<file path="config.mk">
export PLATFORM = asap7
export DESIGN_NAME = fractal_pixel_scheduler
export DESIGN_NICKNAME = d
export VERILOG_FILES = /design/src/rtl/fractal_pkg.sv /design/src/rtl/fractal_raster_counter.sv /design/src/rtl/fractal_pixel_scheduler.sv
export SDC_FILE = /design/constraint.sdc
export NUM_CORES = 1
export LEC_CHECK = 0
export BUFFER_PORTS_ARGS = -buffer_cell BUFx3_ASAP7_75t_R
export CAP_MARGIN = 20
export CORE_MARGIN = 1.5
export CORE_UTILIZATION = 35
export CORNER = TC
export DETAILED_ROUTE_END_ITERATION = 16
export PLACE_DENSITY = 0.58
export SYNTH_ARGS = -nofsm -noshare
export SYNTH_HDL_FRONTEND = slang
export SYNTH_SLANG_ARGS = --single-unit
</file>
<file path="constraint.sdc">
# times in ps, capacitances in fF
create_clock -name aclk -period 365 [get_ports aclk]
set_clock_uncertainty 5 [all_clocks]
set_input_delay 73 -clock aclk [delete_from_list [all_inputs] [get_ports aclk]]
set_output_delay 73 -clock aclk [all_outputs]
set_load 5 [all_outputs]
</file>
<file path="src/rtl/fractal_pkg.sv">
// Shared types and defaults for the fractal pixel scheduler.
// Optional PERF_CNT_EN build adds per-frame cycle/stall counters.
package fractal_pkg;

    localparam int NUM_ENG_DEF = 4;
    localparam int X_SIZE_DEF  = 640;
    localparam int Y_SIZE_DEF  = 480;
    localparam int CW_DEF      = 16;
    localparam int ITW_DEF     = 8;

    localparam logic MODE_MANDEL = 1'b0;
    localparam logic MODE_JULIA  = 1'b1;

    typedef enum logic [1:0] {
        IDLE  = 2'd0,
        RUN   = 2'd1,
        DRAIN = 2'd2
    } state_e;

endpackage

</file>
<file path="src/rtl/fractal_raster_counter.sv">
// Raster (x,y) job counter with wrap and first/eol/last flags.
// Advances one pixel per dispatch; wraps to (0,0) after the frame.
module fractal_raster_counter
    import fractal_pkg::*;
#(
    parameter int CW     = CW_DEF,
    parameter int X_SIZE = X_SIZE_DEF,
    parameter int Y_SIZE = Y_SIZE_DEF
) (
    input  logic          clk_i,
    input  logic          rst_ni,
    input  logic          advance_i,
    output logic [CW-1:0] x_o,
    output logic [CW-1:0] y_o,
    output logic          first_o,
    output logic          eol_o,
    output logic          last_o
);

    localparam logic [CW-1:0] XMAX = CW'(X_SIZE - 1);
    localparam logic [CW-1:0] YMAX = CW'(Y_SIZE - 1);

    logic [CW-1:0] x_q, x_d;
    logic [CW-1:0] y_q, y_d;

    assign eol_o   = (x_q == XMAX);
    assign last_o  = eol_o && (y_q == YMAX);
    assign first_o = (x_q == '0) && (y_q == '0);
    assign x_o     = x_q;
    assign y_o     = y_q;

    always_comb begin
        x_d = x_q;
        y_d = y_q;
        if (advance_i) begin
            if (eol_o) begin
                x_d = '0;
                y_d = (y_q == YMAX) ? '0 : y_q + 1'b1;
            end else begin
                x_d = x_q + 1'b1;
            end
        end
    end

    always_ff @(posedge clk_i or negedge rst_ni) begin
        if (!rst_ni) begin
            x_q <= '0;
            y_q <= '0;
        end else begin
            x_q <= x_d;
            y_q <= y_d;
        end
    end

endmodule

</file>
<file path="src/rtl/fractal_pixel_scheduler.sv">
// Round-robin job dispatch to NUM_ENG engines, in-order pixel retire.
// Define PERF_CNT_EN to add perf_cycles/perf_stalls outputs.
module fractal_pixel_scheduler
    import fractal_pkg::*;
#(
    parameter int NUM_ENG = NUM_ENG_DEF,
    parameter int X_SIZE  = X_SIZE_DEF,
    parameter int Y_SIZE  = Y_SIZE_DEF,
    parameter int CW      = CW_DEF,
    parameter int ITW     = ITW_DEF
) (
    input  logic                   aclk,
    input  logic                   aresetn,
    input  logic                   cfg_enable,
    input  logic                   cfg_mode,
    input  logic [ITW-1:0]         cfg_max_iter,
    output logic [NUM_ENG-1:0]     eng_start,
    output logic [CW-1:0]          eng_x,
    output logic [CW-1:0]          eng_y,
    output logic                   eng_mode,
    output logic [ITW-1:0]         eng_max_iter,
    input  logic [NUM_ENG-1:0]     eng_done,
    input  logic [NUM_ENG*ITW-1:0] eng_iter,
    output logic                   pix_valid,
    input  logic                   pix_ready,
    output logic [ITW-1:0]         pix_iter,
    output logic                   pix_sof,
    output logic                   pix_eol,
    output logic                   frame_done
`ifdef PERF_CNT_EN
    ,
    output logic [31:0]            perf_cycles,
    output logic [31:0]            perf_stalls
`endif
);

    localparam int PW = (NUM_ENG > 1) ? $clog2(NUM_ENG) : 1;

    state_e         state_q, state_d;
    logic           latch_cfg;
    logic [PW-1:0]  disp_ptr_q, ret_ptr_q;
    logic [NUM_ENG-1:0] busy_q, res_vld_q;
    logic [NUM_ENG-1:0] res_sof_q, res_eol_q, res_last_q;
    logic [ITW-1:0] res_iter_q [NUM_ENG];
    logic           pix_valid_q, pix_sof_q, pix_eol_q, pix_last_q;
    logic [ITW-1:0] pix_iter_q;
    logic           mode_q;
    logic [ITW-1:0] max_iter_q;
    logic           rc_first, rc_eol, rc_last;
    logic           dispatch, retire, accept;

    fractal_raster_counter #(
        .CW     (CW),
        .X_SIZE (X_SIZE),
        .Y_SIZE (Y_SIZE)
    ) u_raster (
        .clk_i     (aclk),
        .rst_ni    (aresetn),
        .advance_i (dispatch),
        .x_o       (eng_x),
        .y_o       (eng_y),
        .first_o   (rc_first),
        .eol_o     (rc_eol),
        .last_o    (rc_last)
    );

    // A slot stays reserved until its result has left for the packer.
    assign dispatch = (state_q == RUN) &&
                      !busy_q[disp_ptr_q] && !res_vld_q[disp_ptr_q];
    assign accept   = pix_valid_q && pix_ready;
    assign retire   = res_vld_q[ret_ptr_q] && (!pix_valid_q || pix_ready);

    assign frame_done   = accept && pix_last_q;
    assign pix_valid    = pix_valid_q;
    assign pix_iter     = pix_iter_q;
    assign pix_sof      = pix_sof_q;
    assign pix_eol      = pix_eol_q;
    assign eng_mode     = mode_q;
    assign eng_max_iter = max_iter_q;

    always_comb begin
        eng_start = '0;
        eng_start[disp_ptr_q] = dispatch;
    end

    always_comb begin
        state_d   = state_q;
        latch_cfg = 1'b0;
        unique case (state_q)
            IDLE: begin
                if (cfg_enable) begin
                    state_d   = RUN;
                    latch_cfg = 1'b1;
                end
            end
            RUN: begin
                if (dispatch && rc_last) state_d = DRAIN;
            end
            DRAIN: begin
                if (frame_done) begin
                    state_d   = cfg_enable ? RUN : IDLE;
                    latch_cfg = cfg_enable;
                end
            end
            default: state_d = IDLE;
        endcase
    end

    always_ff @(posedge aclk or negedge aresetn) begin
        if (!aresetn) begin
            state_q    <= IDLE;
            mode_q     <= 1'b0;
            max_iter_q <= '0;
        end else begin
            state_q <= state_d;
            if (latch_cfg) begin
                mode_q     <= cfg_mode;
                max_iter_q <= cfg_max_iter;
            end
        end
    end

    always_ff @(posedge aclk or negedge aresetn) begin
        if (!aresetn) begin
            disp_ptr_q <= '0;
            ret_ptr_q  <= '0;
            busy_q     <= '0;
            res_vld_q  <= '0;
            res_sof_q  <= '0;
            res_eol_q  <= '0;
            res_last_q <= '0;
            for (int i = 0; i < NUM_ENG; i++) res_iter_q[i] <= '0;
        end else begin
            for (int i = 0; i < NUM_ENG; i++) begin
                if (eng_done[i] && busy_q[i]) begin
                    busy_q[i]     <= 1'b0;
                    res_vld_q[i]  <= 1'b1;
                    res_iter_q[i] <= eng_iter[i*ITW +: ITW];
                end
            end
            if (dispatch) begin
                busy_q[disp_ptr_q]     <= 1'b1;
                res_sof_q[disp_ptr_q]  <= rc_first;
                res_eol_q[disp_ptr_q]  <= rc_eol;
                res_last_q[disp_ptr_q] <= rc_last;
                disp_ptr_q             <= disp_ptr_q + 1'b1;
            end
            if (retire) begin
                res_vld_q[ret_ptr_q] <= 1'b0;
                ret_ptr_q            <= ret_ptr_q + 1'b1;
            end
        end
    end

    always_ff @(posedge aclk or negedge aresetn) begin
        if (!aresetn) begin
            pix_valid_q <= 1'b0;
            pix_iter_q  <= '0;
            pix_sof_q   <= 1'b0;
            pix_eol_q   <= 1'b0;
            pix_last_q  <= 1'b0;
        end else if (retire) begin
            pix_valid_q <= 1'b1;
            pix_iter_q  <= res_iter_q[ret_ptr_q];
            pix_sof_q   <= res_sof_q[ret_ptr_q];
            pix_eol_q   <= res_eol_q[ret_ptr_q];
            pix_last_q  <= res_last_q[ret_ptr_q];
        end else if (accept) begin
            pix_valid_q <= 1'b0;
        end
    end

`ifdef PERF_CNT_EN
    logic [31:0] cyc_cnt_q, stall_cnt_q, perf_cycles_q, perf_stalls_q;
    logic        cnt_act_q;

    assign perf_cycles = perf_cycles_q;
    assign perf_stalls = perf_stalls_q;

    // Window opens on the (0,0) dispatch and closes on frame_done.
    always_ff @(posedge aclk or negedge aresetn) begin
        if (!aresetn) begin
            cnt_act_q     <= 1'b0;
            cyc_cnt_q     <= '0;
            stall_cnt_q   <= '0;
            perf_cycles_q <= '0;
            perf_stalls_q <= '0;
        end else if (frame_done) begin
            cnt_act_q     <= 1'b0;
            stall_cnt_q   <= '0;
            perf_cycles_q <= cyc_cnt_q + 32'd1;
            perf_stalls_q <= stall_cnt_q;
        end else begin
            if (dispatch && rc_first) begin
                cnt_act_q <= 1'b1;
                cyc_cnt_q <= 32'd1;
            end else if (cnt_act_q) begin
                cyc_cnt_q <= cyc_cnt_q + 32'd1;
            end
            if (pix_valid_q && !pix_ready) stall_cnt_q <= stall_cnt_q + 32'd1;
        end
    end
`endif

endmodule
</file>
* Word level (Yosys, flattened, before mapping) *
Cells that the tools add are included.
W data, S select, Z words.

cells by class
  divide/modulo/power cells = 0
  shifts and indexed selects = 0
  add/sub/neg operators = 4
  reductions and logical operators = 24
  equal/unequal tests = 7
  bitwise gates (word level) = 5
  muxes and demuxes = 44
  $lt $le $gt $ge = 5
  $mul = 0

operator list
  kind                     count
  $add A16 B1 Y16 const B  2
  $logic_not A16 Y1        2
  $mux W16                 2
  $mux W1                  21
  $bmux W8 S2              1
  $eq A16 B10 Y1 const B   1
  $eq A16 B9 Y1 const B    1
  $mux W8                  2
  $logic_and A1 B1 Y1      14
  $bmux W1 S2              6
  $bwmux W4                3
  $and A4 B4 Y4            2
  $mux W4                  2
  $lt A2 B3 Y1 const B     2
  $mux W2                  3
  $pmux W2 S3              1
  $add A2 B1 Y2 const B    2
  $demux W1 S2             2
  $ge A2 B1 Y1 const B     2
  $ne A2 B2 Y1 const B     2
  $not A4 Y4               1
  $or A4 B4 Y4             1
  $ge A3 B3 Y1 const B     1
  $logic_not A1 Y1         3
  10 further kinds         10

storage, ports and cells
  input port bits = 49
  output and inout bits = 57
  RAM bits = 0
  latch bits = 0
  register bits after elaboration = 111
  memory bits (read-only) = 0
  memories = 0

* Depth between registers and ports, before layout *
Gate-level depths: netlist of the first run.

  depth in word-level cells = 8
  mapped depth = 7
  mapped depth without buffers = 5

* Cells and area by module *
A second synthesis of the first run with hierarchy kept.

unflattened totals
  cell total of the unflattened synthesis = 552
  area total of the unflattened synthesis = 80.598 um2

modules (own cells, without submodules)
  module                   cells each  area an instance (um2)  instances  sequential area each (um2)
  fractal_pixel_scheduler  385         55.608                  1          29.947
  fractal_raster_counter   167         24.990                  1          12.131

* Worst setup path after synthesis of the first run *
OpenSTA, ideal clock, no wires.

  kind = reg-to-output
  start point = reg disp_ptr_q[1]
  end point = out eng_start[0]
  buffers on the path = 1
  cell stages (with the launch flop) = 6
  data required time = 287.0 ps
  setup slack = 36.3 ps
  arrival = 250.7 ps
  path through = DFFASRHQNx1 -> INVx1 -> AOI221x1 -> OR5x1 -> BUFx2 -> INVx1

on the way
  longest elaborated chain between the ends = 6

ends and longest elaborated chain
  element                                                               line                            text
  start, declared                                                       fractal_pixel_scheduler.sv:41   logic [PW-1:0] disp_ptr_q, ret_ptr_q;
  start signal, assigned                                                fractal_pixel_scheduler.sv:146  disp_ptr_q <= disp_ptr_q + 1'b1;
  parallel branches: the longest is 5 deep, another holds $lt A2 B3 Y1  --
  $and A4 B4 Y4 (no source line) (*)                                    --
  end, declared                                                         fractal_pixel_scheduler.sv:17   output logic [NUM_ENG-1:0] eng_start,

Every way passes the cells marked *. The select of a mux whose other input is x is not followed.

* Worst setup path in the final report of the first run *
Ends and elaborated chain as after synthesis.

==> flow_summary.ini, run 1 <==
[outcome]
status = finished with violations
violations = negative setup slack

[critical_path]
path_cells = AND2x2 > AOI221x1 > OR5x1 > INVx1 > BUFx3
crit_path_start_kind = flop
end_kind = output port
critPathTopFamily = simple AND/OR/NAND/NOR gates
crit_required_ps = 287
critPathBufInv = 2
cpMaxStageDelayCell = DFFASRHQNx1
criticalPathCategory = reg -> out
regToRegSetupSlack_ps = 7
worstPathMaxFanout = 4
cp_slowest_stage_delay_ps = 71
arrival_ps = 295

[cts]
cts_root_buffer = BUFx4
path_clk_slew_ps = 34
htree_levels = 3
cts_tree = done
cts_buffers = 9
cts.path.max_buffers = 2
clock_latency_ps = 69
cts.sinks = 111

[detailed_routing]
drtIter0Drc = 147
ant_nets = 0
dr.pass1.iters = 3
viasPerCell = 6.475
avgRoutedWirePerCell_um = 2.008
wirelength_mm = 1.829
via_count = 5899
drc = 0

[floorplan]
pin_count = 106
start_util_pct = 35.44
num_rows = 56
design.die.area_um2 = 334.7
die_x_um = 18.30
core_um2 = 231.1
die_h_um = 18.30

[sta]
hold_viol_final = 0
slew_violations = 0
period_share_pct = 102.2
setup_total_negative_slack_ps = -8.929
worstMarginPinSlew_ps = 126.2
setup_viol = 2
fin_ws_ps = -8.159
max_freq_mhz = 2680
slew_headroom_pct = 60.58
rsz0062_at_grt = yes
hold_ws_ps = 11.66
fin_crit_ps = 373.2

[global_routing]
grt_util_all_layers_pct = 6.621
grt_overflow = 0
grt_max_degree = 51
grt_pass1_vias = 5513
grt_pass1_wl_mm = 2.915

[final_layout]
area_delta_synth_final_pct = 24.48
fin_nets = 843
antenna_cells = 0
layout_commonest_cell = BUFx3
mostFrequentLayoutCells = 131 x BUFx3, 111 x DFFASRHQNx1, 111 x TIEHIx1
n_fill_cell = 1204
layout-drive-gt1-share_pct = 31.16

[synthesis]
avgSynthCellArea_um2 = 0.1457
ys_top_cells_by_area = DFFASRHQNx1 51%, AO21x1 5.4%, INVx1 5.1%, NOR2x1 4.4%, XNOR2x2 4.1%
netlist_area_um2 = 81.90
yosys.area.top_type = DFFASRHQNx1
syn_inst = 562
yosysSeqAreaShare_pct = 51.38
async_flop_share_pct = 100.0
synth_ff_type = DFFASRHQNx1
synth_cell_types = 33
synth_top_area_share_pct = 51.38
yosys_warnings = 1
synth_seq_cells = 111

[power_and_ir_drop]
powerDensity_nw_per_um2 = 16340
vdd_drop_max_uv = 6625
leakage_uw = 0.07220
total_power_uw = 1666

[place]
place_hpwl_mm = 1.376
pre_cts_slack_ps = 34.12
gp_congestion = 0.5434
io_buffers = 105

[flow_run]
drv_cap = 0

[worst_hold_path]
hp-class = in -> reg
[flip-flops by register name (all words and copies together), names as in the netlist, 2 cells and up]
| name | count |
|---|---|
| busy_q | 4 |
| disp_ptr_q | 2 |
| eng_max_iter | 8 |
| pix_iter | 8 |
| res_eol_q | 4 |
| res_iter_q | 32 |
| res_last_q | 4 |
| res_sof_q | 4 |
| res_vld_q | 4 |
| ret_ptr_q | 2 |
| state_q | 2 |
| u_raster.x_o | 16 |
| u_raster.y_o | 16 |
[synth_stat cells, types with 2 or more instances]
| cell type | n |
|---|---|
| AND2x2 | 13 |
| AND3x1 | 14 |
| AND4x1 | 8 |
| AND5x1 | 4 |
| AO21x1 | 51 |
| AO32x1 | 2 |
| AOI21x1 | 3 |
| BUFx2 | 26 |
| BUFx3 | 2 |
| DFFASRHQNx1 | 111 |
| INVx1 | 96 |
| NAND2x1 | 37 |
| NOR2x1 | 41 |
| NOR3x1 | 4 |
| OA211x2 | 27 |
| OA21x2 | 24 |
| OAI21x1 | 7 |
| OR2x2 | 2 |
| OR3x1 | 31 |
| OR4x1 | 15 |
| OR5x1 | 9 |
| XNOR2x1 | 4 |
| XNOR2x2 | 21 |
[logic make-up (layout without fill, tap and decap cells)]
kind of cell,count (synthesis),in the layout,synth area share [%]
simple gates,180,180,20.56
buf+inv,124,251,7.655
compound gates,121,121,15.38
flops,111,111,51.38
xor+xnor,25,25,4.967
other cells,1,111,0.05341
[where the power goes]
part | internal, uW | switching [uW]
Combinational | 432 | 457
Clock | 62.7 | 125
Sequential | 497 | 91.9
[path summary, 6_finish.rpt]
path                       cells past startpoint                      start                     endpoint
min reg2reg                                    1        busy_q[2]$_DFF_PN0_          busy_q[2]$_DFF_PN0_
max in group asynchronous                      3                    aresetn     res_eol_q[0]$_DFFE_PN0P_
min                                            2            cfg_max_iter[6]  eng_max_iter[6]$_DFFE_PN0P_
max                                            5  disp_ptr_q[1]$_DFFE_PN0P_                 eng_start[0]
max reg2reg                                    8  disp_ptr_q[1]$_DFFE_PN0P_  u_raster.x_o[6]$_DFFE_PN0P_
min in group asynchronous                      2                    aresetn   res_iter_q[29]$_DFFE_PN0P_
[repair_timing]
item / 4_1_cts / 5_1_grt
hold buffers: 1 / 3
setup buffers: 6 / 4
endpoints found under the hold margin: 1 / 3
setup endpoints to repair: 4 / 4
pin swaps: 2 / 4
resized for setup: 7 / 2
[worst reg2reg max path, delay by kind of cell (launching register included)]
family / cells / stage delay, ps
buffers and inverters: 3 / 82
xor gates and xnor gates: 1 / 31
and+or+nand+nor: 3 / 123
AOI/OAI and AO/OA: 1 / 30
DFF: 1 / 71
[area by class of cell]
| type | instances | area (um2) | area share [%] |
|---|---|---|---|
| sequential | 111 | 42.08 | 41.28 |
| multi-input combinational | 326 | 33.56 | 32.92 |
| timing repair buffer | 139 | 12.31 | 12.07 |
| tie | 111 | 4.855 | 4.763 |
| inverter | 96 | 4.243 | 4.162 |
| tap | 112 | 3.266 | 3.204 |
| clock buffer | 10 | 1.094 | 1.073 |
| clock inverter | 6 | 0.5395 | 0.5292 |
[layer usage]
metal,up-vias,routed length [um],GRT usage (%)
M7,-,0,0
M6,0,0,0
M5,0,53,1.657
M4,51,175,2.574
M3,346,888,13.15
M2,3296,711,15.01
M1,2206,-,-
[metrics by stage]
step	utilization [%]	cells	instance area, um2
finish	44.12	911	101.9
global route	44.12	911	101.9
CTS	43.84	904	101.3
detailed placement	42.80	881	98.90
global placement	42.80	881	98.90
floorplan	-	672	86.71
Note: power is estimated with default switching activity, not from simulation.
==> inputs of run 2 (changes only) <==
SYNTH_HIERARCHICAL = 1   (was default)
SYNTH_MINIMUM_KEEP_SIZE = 0   (was default)
==> run 2 against run 1 <==
Effect of this change:
- the flow still finishes with violations (negative setup slack)
- critical path type unchanged
- highest routed layer unchanged
- sequential share of layout area about the same
- die area decreased by 1.3%
- setup slack got worse by 0.083 ps
- largest cell class unchanged
- combinational power decreased by 8.3%
==> flow_summary.ini, run 2 <==
[outcome]
status = finished with violations
violations = negative setup slack

[detailed_routing]
viasPerCell = 6.371
drt-m2-wl_um = 722
dr.pass1.iters = 4
ant_nets = 0
drtIter0Drc = 136
drc = 0
avgRoutedWirePerCell_um = 1.927
via_count = 5842
m4WireLength_um = 134
wirelength_mm = 1.767
m3_length_um = 824

[final_layout]
mostFrequentLayoutCells = 147 x BUFx3, 111 x DFFASRHQNx1, 111 x TIEHIx1
antenna_cells = 0
register_area_um2 = 42.08
fin_nets = 851
layout-drive-gt1-share_pct = 34.94
largest_register = res_iter_q
multi_input_area_um2 = 31.80
n_fill_cell = 1188
layout_commonest_cell = BUFx3
post-route-util_pct = 45.44
fin_area_um2 = 102.0
area_delta_synth_final_pct = 26.57
largest_register_ffs = 32

[global_routing]
grt_util_all_layers_pct = 6.589
grt_max_degree = 52
grt_overflow = 0
grt_pass1_wl_mm = 2.792
grt_pass1_vias = 5543

[synthesis]
yosysSeqAreaShare_pct = 52.21
syn_inst = 552
avgSynthCellArea_um2 = 0.1460
netlist_area_um2 = 80.60
synth_top_area_share_pct = 52.21
async_flop_share_pct = 100.0
yosys_warnings = 33
yosysMostFrequentCell = DFFASRHQNx1
synth_ff_type = DFFASRHQNx1
synth_seq_cells = 111
ys_top_cells_by_area = DFFASRHQNx1 52%, INVx1 5.3%, AO21x1 5.2%, NAND2x1 4.0%, OA211x2 3.9%
yosys.area.top_type = DFFASRHQNx1
ys_top_cells_by_count = 111 x DFFASRHQNx1, 98 x INVx1, 48 x AO21x1, 37 x NAND2x1, 31 x NOR2x1
synth_cell_types = 36

[floorplan]
pin_count = 106
design.die.area_um2 = 330.3
start_util_pct = 35.90
die_h_um = 18.18
num_rows = 55
die_x_um = 18.18
core_um2 = 224.5

[cts]
cts_tree = done
cts_root_buffer = BUFx4
clock_latency_ps = 68
htree_levels = 3
cts_hold_buf = 0
path_clk_slew_ps = 30
cts.sinks = 111
cts_buffers = 9
cts.path.max_buffers = 2

[flow_run]
drv_cap = 0

[sta]
fin_ws_ps = -8.242
worstMarginPinSlew_ps = 114.5
slew_violations = 0
hold_viol_final = 0
setup_viol = 2
max_freq_mhz = 2679
slew_headroom_pct = 64.21
period_share_pct = 102.3
fin_crit_ps = 373.2
rsz0062_at_grt = yes

[power_and_ir_drop]
powerDensity_nw_per_um2 = 15470
vdd_drop_max_uv = 4545
total_power_uw = 1578
leakage_uw = 0.07768

[place]
gp_congestion = 0.5420
io_buffers = 105
placedInstanceArea_um2 = 98.46
place_hpwl_mm = 1.343

[critical_path]
worstPathMaxFanout = 3
crit_path_start_kind = flop
criticalPathCategory = reg -> out
end_kind = output port
arrival_ps = 295
crit_required_ps = 287

[worst_hold_path]
hp-class = in -> async
run 2: metrics by stage:
stage	TNS (ps)	hold WS, ps	cells	setup WS, ps
after floorplan	-34.80	46.84	661	-16.93
after global placement	0	55.37	883	0.9554
after detailed placement	-3.188	55.59	883	-2.091
after CTS	-19.11	3.000	903	-9.287
after global routing	-78.72	0.3409	917	-21.64
final	-14.97	3.391	917	-8.242
run 2: worst paths after layout:
| check | start | to | slack, ps | cells past startpoint |
|---|---|---|---|---|
| max in group asynchronous | aresetn | res_iter_q[10]$_DFFE_PN0P_ | 240 | 2 |
| worst min register to register | busy_q[1]$_DFF_PN0_ | busy_q[1]$_DFF_PN0_ | 53 | 1 |
| worst max register to register | disp_ptr_q[0]$_DFFE_PN0P_ | u_raster/x_o[15]$_DFFE_PN0P_ | 2 | 9 |
| worst min-delay path | aresetn | res_iter_q[1]$_DFFE_PN0P_ | 3 | 1 |
| worst max-delay path | disp_ptr_q[0]$_DFFE_PN0P_ | eng_start[2] | -8 | 6 |
| min in group aclk | eng_done[2] | busy_q[2]$_DFF_PN0_ | 6 | 2 |
run 2: logic make-up after synthesis:
| logic type | Yosys count | share of synthesized area, % |
|---|---|---|
| buf+inv | 125 | 8.231 |
| xor+xnor | 22 | 4.468 |
| other cells | 2 | 0.1085 |
| simple gates | 170 | 19.36 |
| compound gates | 122 | 15.63 |
| flops | 111 | 52.21 |
run 2: critical path, stage by stage, from the launching register on:
cell         delay, ps
DFFASRHQNx1         74
AND3x1              30
AOI211x1            14
BUFx3               25
OR4x1               43
INVx1               16
BUFx3               26
run 2: layout make-up:
type | count | share of cell area, %
flip-flops and latches | 111 | 41.25
multi-input cells | 314 | 31.17
repair buffers | 152 | 13.32
tie cells | 111 | 4.759
inverters | 103 | 4.531
well taps | 110 | 3.144
clock buffers | 13 | 1.572
clock inverters | 3 | 0.2573
run 2: power by group:
group	switching (uW)	total (uW)	internal, uW
combinational	399	815	417
clock	118	204	86.0
sequential	83.9	559	475
run 2: what timing repair did:
action,4_1_cts,5_1_grt
setup buffers,4,14
setup endpoints to repair,5,17
gates resized for setup,1,3
pin swaps,8,12
run 2: routing by layer:
layer | GRT usage [%] | up-vias | part of all wire, %
M7 | 0 | - | 0
M6 | 0 | 0 | 0
M5 | 2.493 | 0 | 4.8
M4 | 1.871 | 83 | 7.6
M3 | 12.54 | 306 | 47
M2 | 15.54 | 3270 | 41
M1 | - | 2183 | -
==> inputs of run 3 (changes only) <==
--- a/constraint.sdc
+++ b/constraint.sdc
@@ -4,3 +4,3 @@
 set_input_delay 73 -clock aclk [delete_from_list [all_inputs] [get_ports aclk]]
 set_output_delay 73 -clock aclk [all_outputs]
-set_load 5 [all_outputs]
+set_load 1 [all_outputs]
==> run 3 against run 2 <==
Effect of this change:
- the flow now finishes without violations
- sequential power barely moved
- setup slack improved by 10 ps
- global-route usage fell by 0.087 points
- clock-buffer cell count fell by 1
- non-clock buffer count fell by 13
- utilization fell by 0.62 points
- hold slack improved by 1.4 ps
- highest routed layer unchanged
- register-to-register slack improved by 3 ps
- power fell by 6.0%
- die area did not move
- sequential share of layout area rose by 0.57 points
- largest power group unchanged
==> flow_summary.ini, run 3 (synthesized netlist as in run 2, its figures left out) <==
[outcome]
status = complete, no violations

[power_and_ir_drop]
p_int_uw = 944.3
seq_power_share_pct = 37.7
vdd_drop_max_uv = 4062
leakage_uw = 0.07501
p_sw_uw = 538.5
p_comb_share_pct = 49.3
powerDensity_nw_per_um2 = 14740
switching_share_pct = 36.31
p_clk_share_pct = 13.0

[global_routing]
grt_max_degree = 52
grt_pass1_vias = 5496
grt_pass1_wl_mm = 2.784
grt_overflow = 0
grt_util_all_layers_pct = 6.502

[detailed_routing]
drc = 0
m3_length_um = 808
avgRoutedWirePerCell_um = 1.931
drtIter0Drc = 104
ant_nets = 0
m4WireLength_um = 143
wirelength_mm = 1.746
viasPerCell = 6.323
via_count = 5716
dr.pass1.iters = 4
drt-m2-wl_um = 717

[critical_path]
criticalPathCategory = reg -> out
reg2reg_from = disp_ptr_q[0]$_DFFE_PN0P_
regToRegSetupSlack_ps = 5
worst_r2r_endpoint = u_raster/x_o[15]$_DFFE_PN0P_
cpMaxStageDelayCell = DFFASRHQNx1
crit_path_frequent_cell = BUFx3
crit_required_ps = 287
arrival_ps = 285
reg2regPathDepth = 9
worstPathMaxFanout = 3
path_cells = AND3x1 > AOI211x1 > BUFx3 > OR4x1 > INVx1 > BUFx3
critPathTopFamily = flip-flops
cp_slowest_stage_delay_ps = 74
critPathBufInv = 3
cp-endpoint = eng_start[2]
startpoint = disp_ptr_q[0]$_DFFE_PN0P_
critical_path_depth = 6
crit_path_start_kind = flop
end_kind = output port

[final_layout]
post-route-util_pct = 44.81
largest_register_ffs = 32
mostFrequentLayoutCells = 136 x BUFx3, 111 x DFFASRHQNx1, 111 x TIEHIx1
area_delta_synth_final_pct = 24.84
fin_nets = 838
antenna_cells = 0
layout-drive-gt1-share_pct = 34.01
largest_register = res_iter_q
layoutNonFillerInstCount = 904
layout_commonest_cell = BUFx3

[sta]
hold_ws_ps = 4.802
slew_headroom_pct = 64.26
worstMarginPinSlew_ps = 114.4
hold_viol_final = 0
max_freq_mhz = 2754
setup_viol = 0
fin_ws_ps = 1.844
slew_violations = 0
period_share_pct = 99.49
fin_crit_ps = 363.2
rsz0062_at_grt = yes

[place]
io_buffers = 105
place_hpwl_mm = 1.334
pre_cts_slack_ps = -1.904
dpl.cell_count = 882
gp_congestion = 0.5447

[cts]
path_clk_slew_ps = 30
cts_root_buffer = BUFx4
cts_buffers = 9
cts_hold_buf = 0
cts_tree = done
cts.sinks = 111
cts.path.max_buffers = 2
htree_levels = 3
clock_latency_ps = 68

[floorplan]
num_rows = 55
pin_count = 106
design.die.area_um2 = 330.3
core_um2 = 224.5
die_h_um = 18.18
start_util_pct = 35.90
die_x_um = 18.18

[worst_hold_path]
hp-class = in -> async

[flow_run]
drv_cap = 0
[run 3: cell types whose count changed in the layout (fill, tap and decap cells not counted)]
cell    previous run  this run
OR4x1             11        10
BUFx3            147       136
BUFx8              0         1
BUFx10             3         1
OR4x2              1         2
BUFx6f             5         3
INVx3              3         4
[run 3: how the worst min path moves through the flow]
stage / from / end / slack [ps] / cells past startpoint
global placement: busy_q[1]$_DFF_PN0_ / busy_q[1]$_DFF_PN0_ / 55 / 1
floorplan: aresetn / busy_q[0]$_DFF_PN0_ / 47 / 0
global route: eng_done[2] / busy_q[2]$_DFF_PN0_ / 0.5 / 2
CTS: eng_done[2] / busy_q[2]$_DFF_PN0_ / 3 / 2
finish: aresetn / res_iter_q[1]$_DFFE_PN0P_ / 5 / 1
detailed placement: busy_q[1]$_DFF_PN0_ / busy_q[1]$_DFF_PN0_ / 56 / 1
[run 3: metal layers]
| metal | share of wire (%) | vias up | global-route usage, % |
|---|---|---|---|
| M2 | 41 | 3189 | 15.51 |
| M1 | - | 2157 | - |
| M5 | 4.4 | 0 | 2.125 |
| M3 | 46 | 284 | 12.20 |
| M7 | 0 | - | 0 |
| M4 | 8.2 | 86 | 2.205 |
| M6 | 0 | 0 | 0 |
[run 3: what timing repair did]
item | 4_1_cts | 5_1_grt
cloned | 0 | 0
pin swaps | 7 | 4
gates resized for setup | 1 | 0
setup buffers | 5 | 1
setup endpoints to repair | 5 | 5
[run 3: area by class of cell]
type | instances | area (um2)
Inverter | 103 | 4.622
Multi-Input combinational cell | 314 | 31.81
Tap cell | 110 | 3.208
Sequential cell | 111 | 42.08
Clock inverter | 4 | 0.3353
Clock buffer | 12 | 1.371
Timing Repair Buffer | 139 | 12.33
Tie cell | 111 | 4.855
Fill cell | 1150 | 123.9
[run 3: worst register-to-register path: cells and delay by family (launching register included)]
kind / cells / stage delay, ps
and+or+nand+nor: 5 / 177
DFF: 1 / 74
xor gates and xnor gates: 1 / 39
AOI/OAI and AO/OA: 1 / 38
buffers and inverters: 2 / 25
[run 3: power by group through the flow]
stage	clock, uW	combinational, uW	sequential (uW)
final	193	732	558
after global routing	208	772	566
after CTS	198	734	559
after detailed placement	0	722	569
after global placement	0	716	569
after floorplan	0	572	558
[run 3: through the flow]
stage                     TNS [ps]  cell area, um2  power (uW)
after CTS                   -3.857           100.5        1491
after global routing        -35.51           100.6        1547
after floorplan             -34.71           85.42        1130
after detailed placement    -3.270           98.37        1292
final                            0           100.6        1483
after global placement           0           98.37        1285
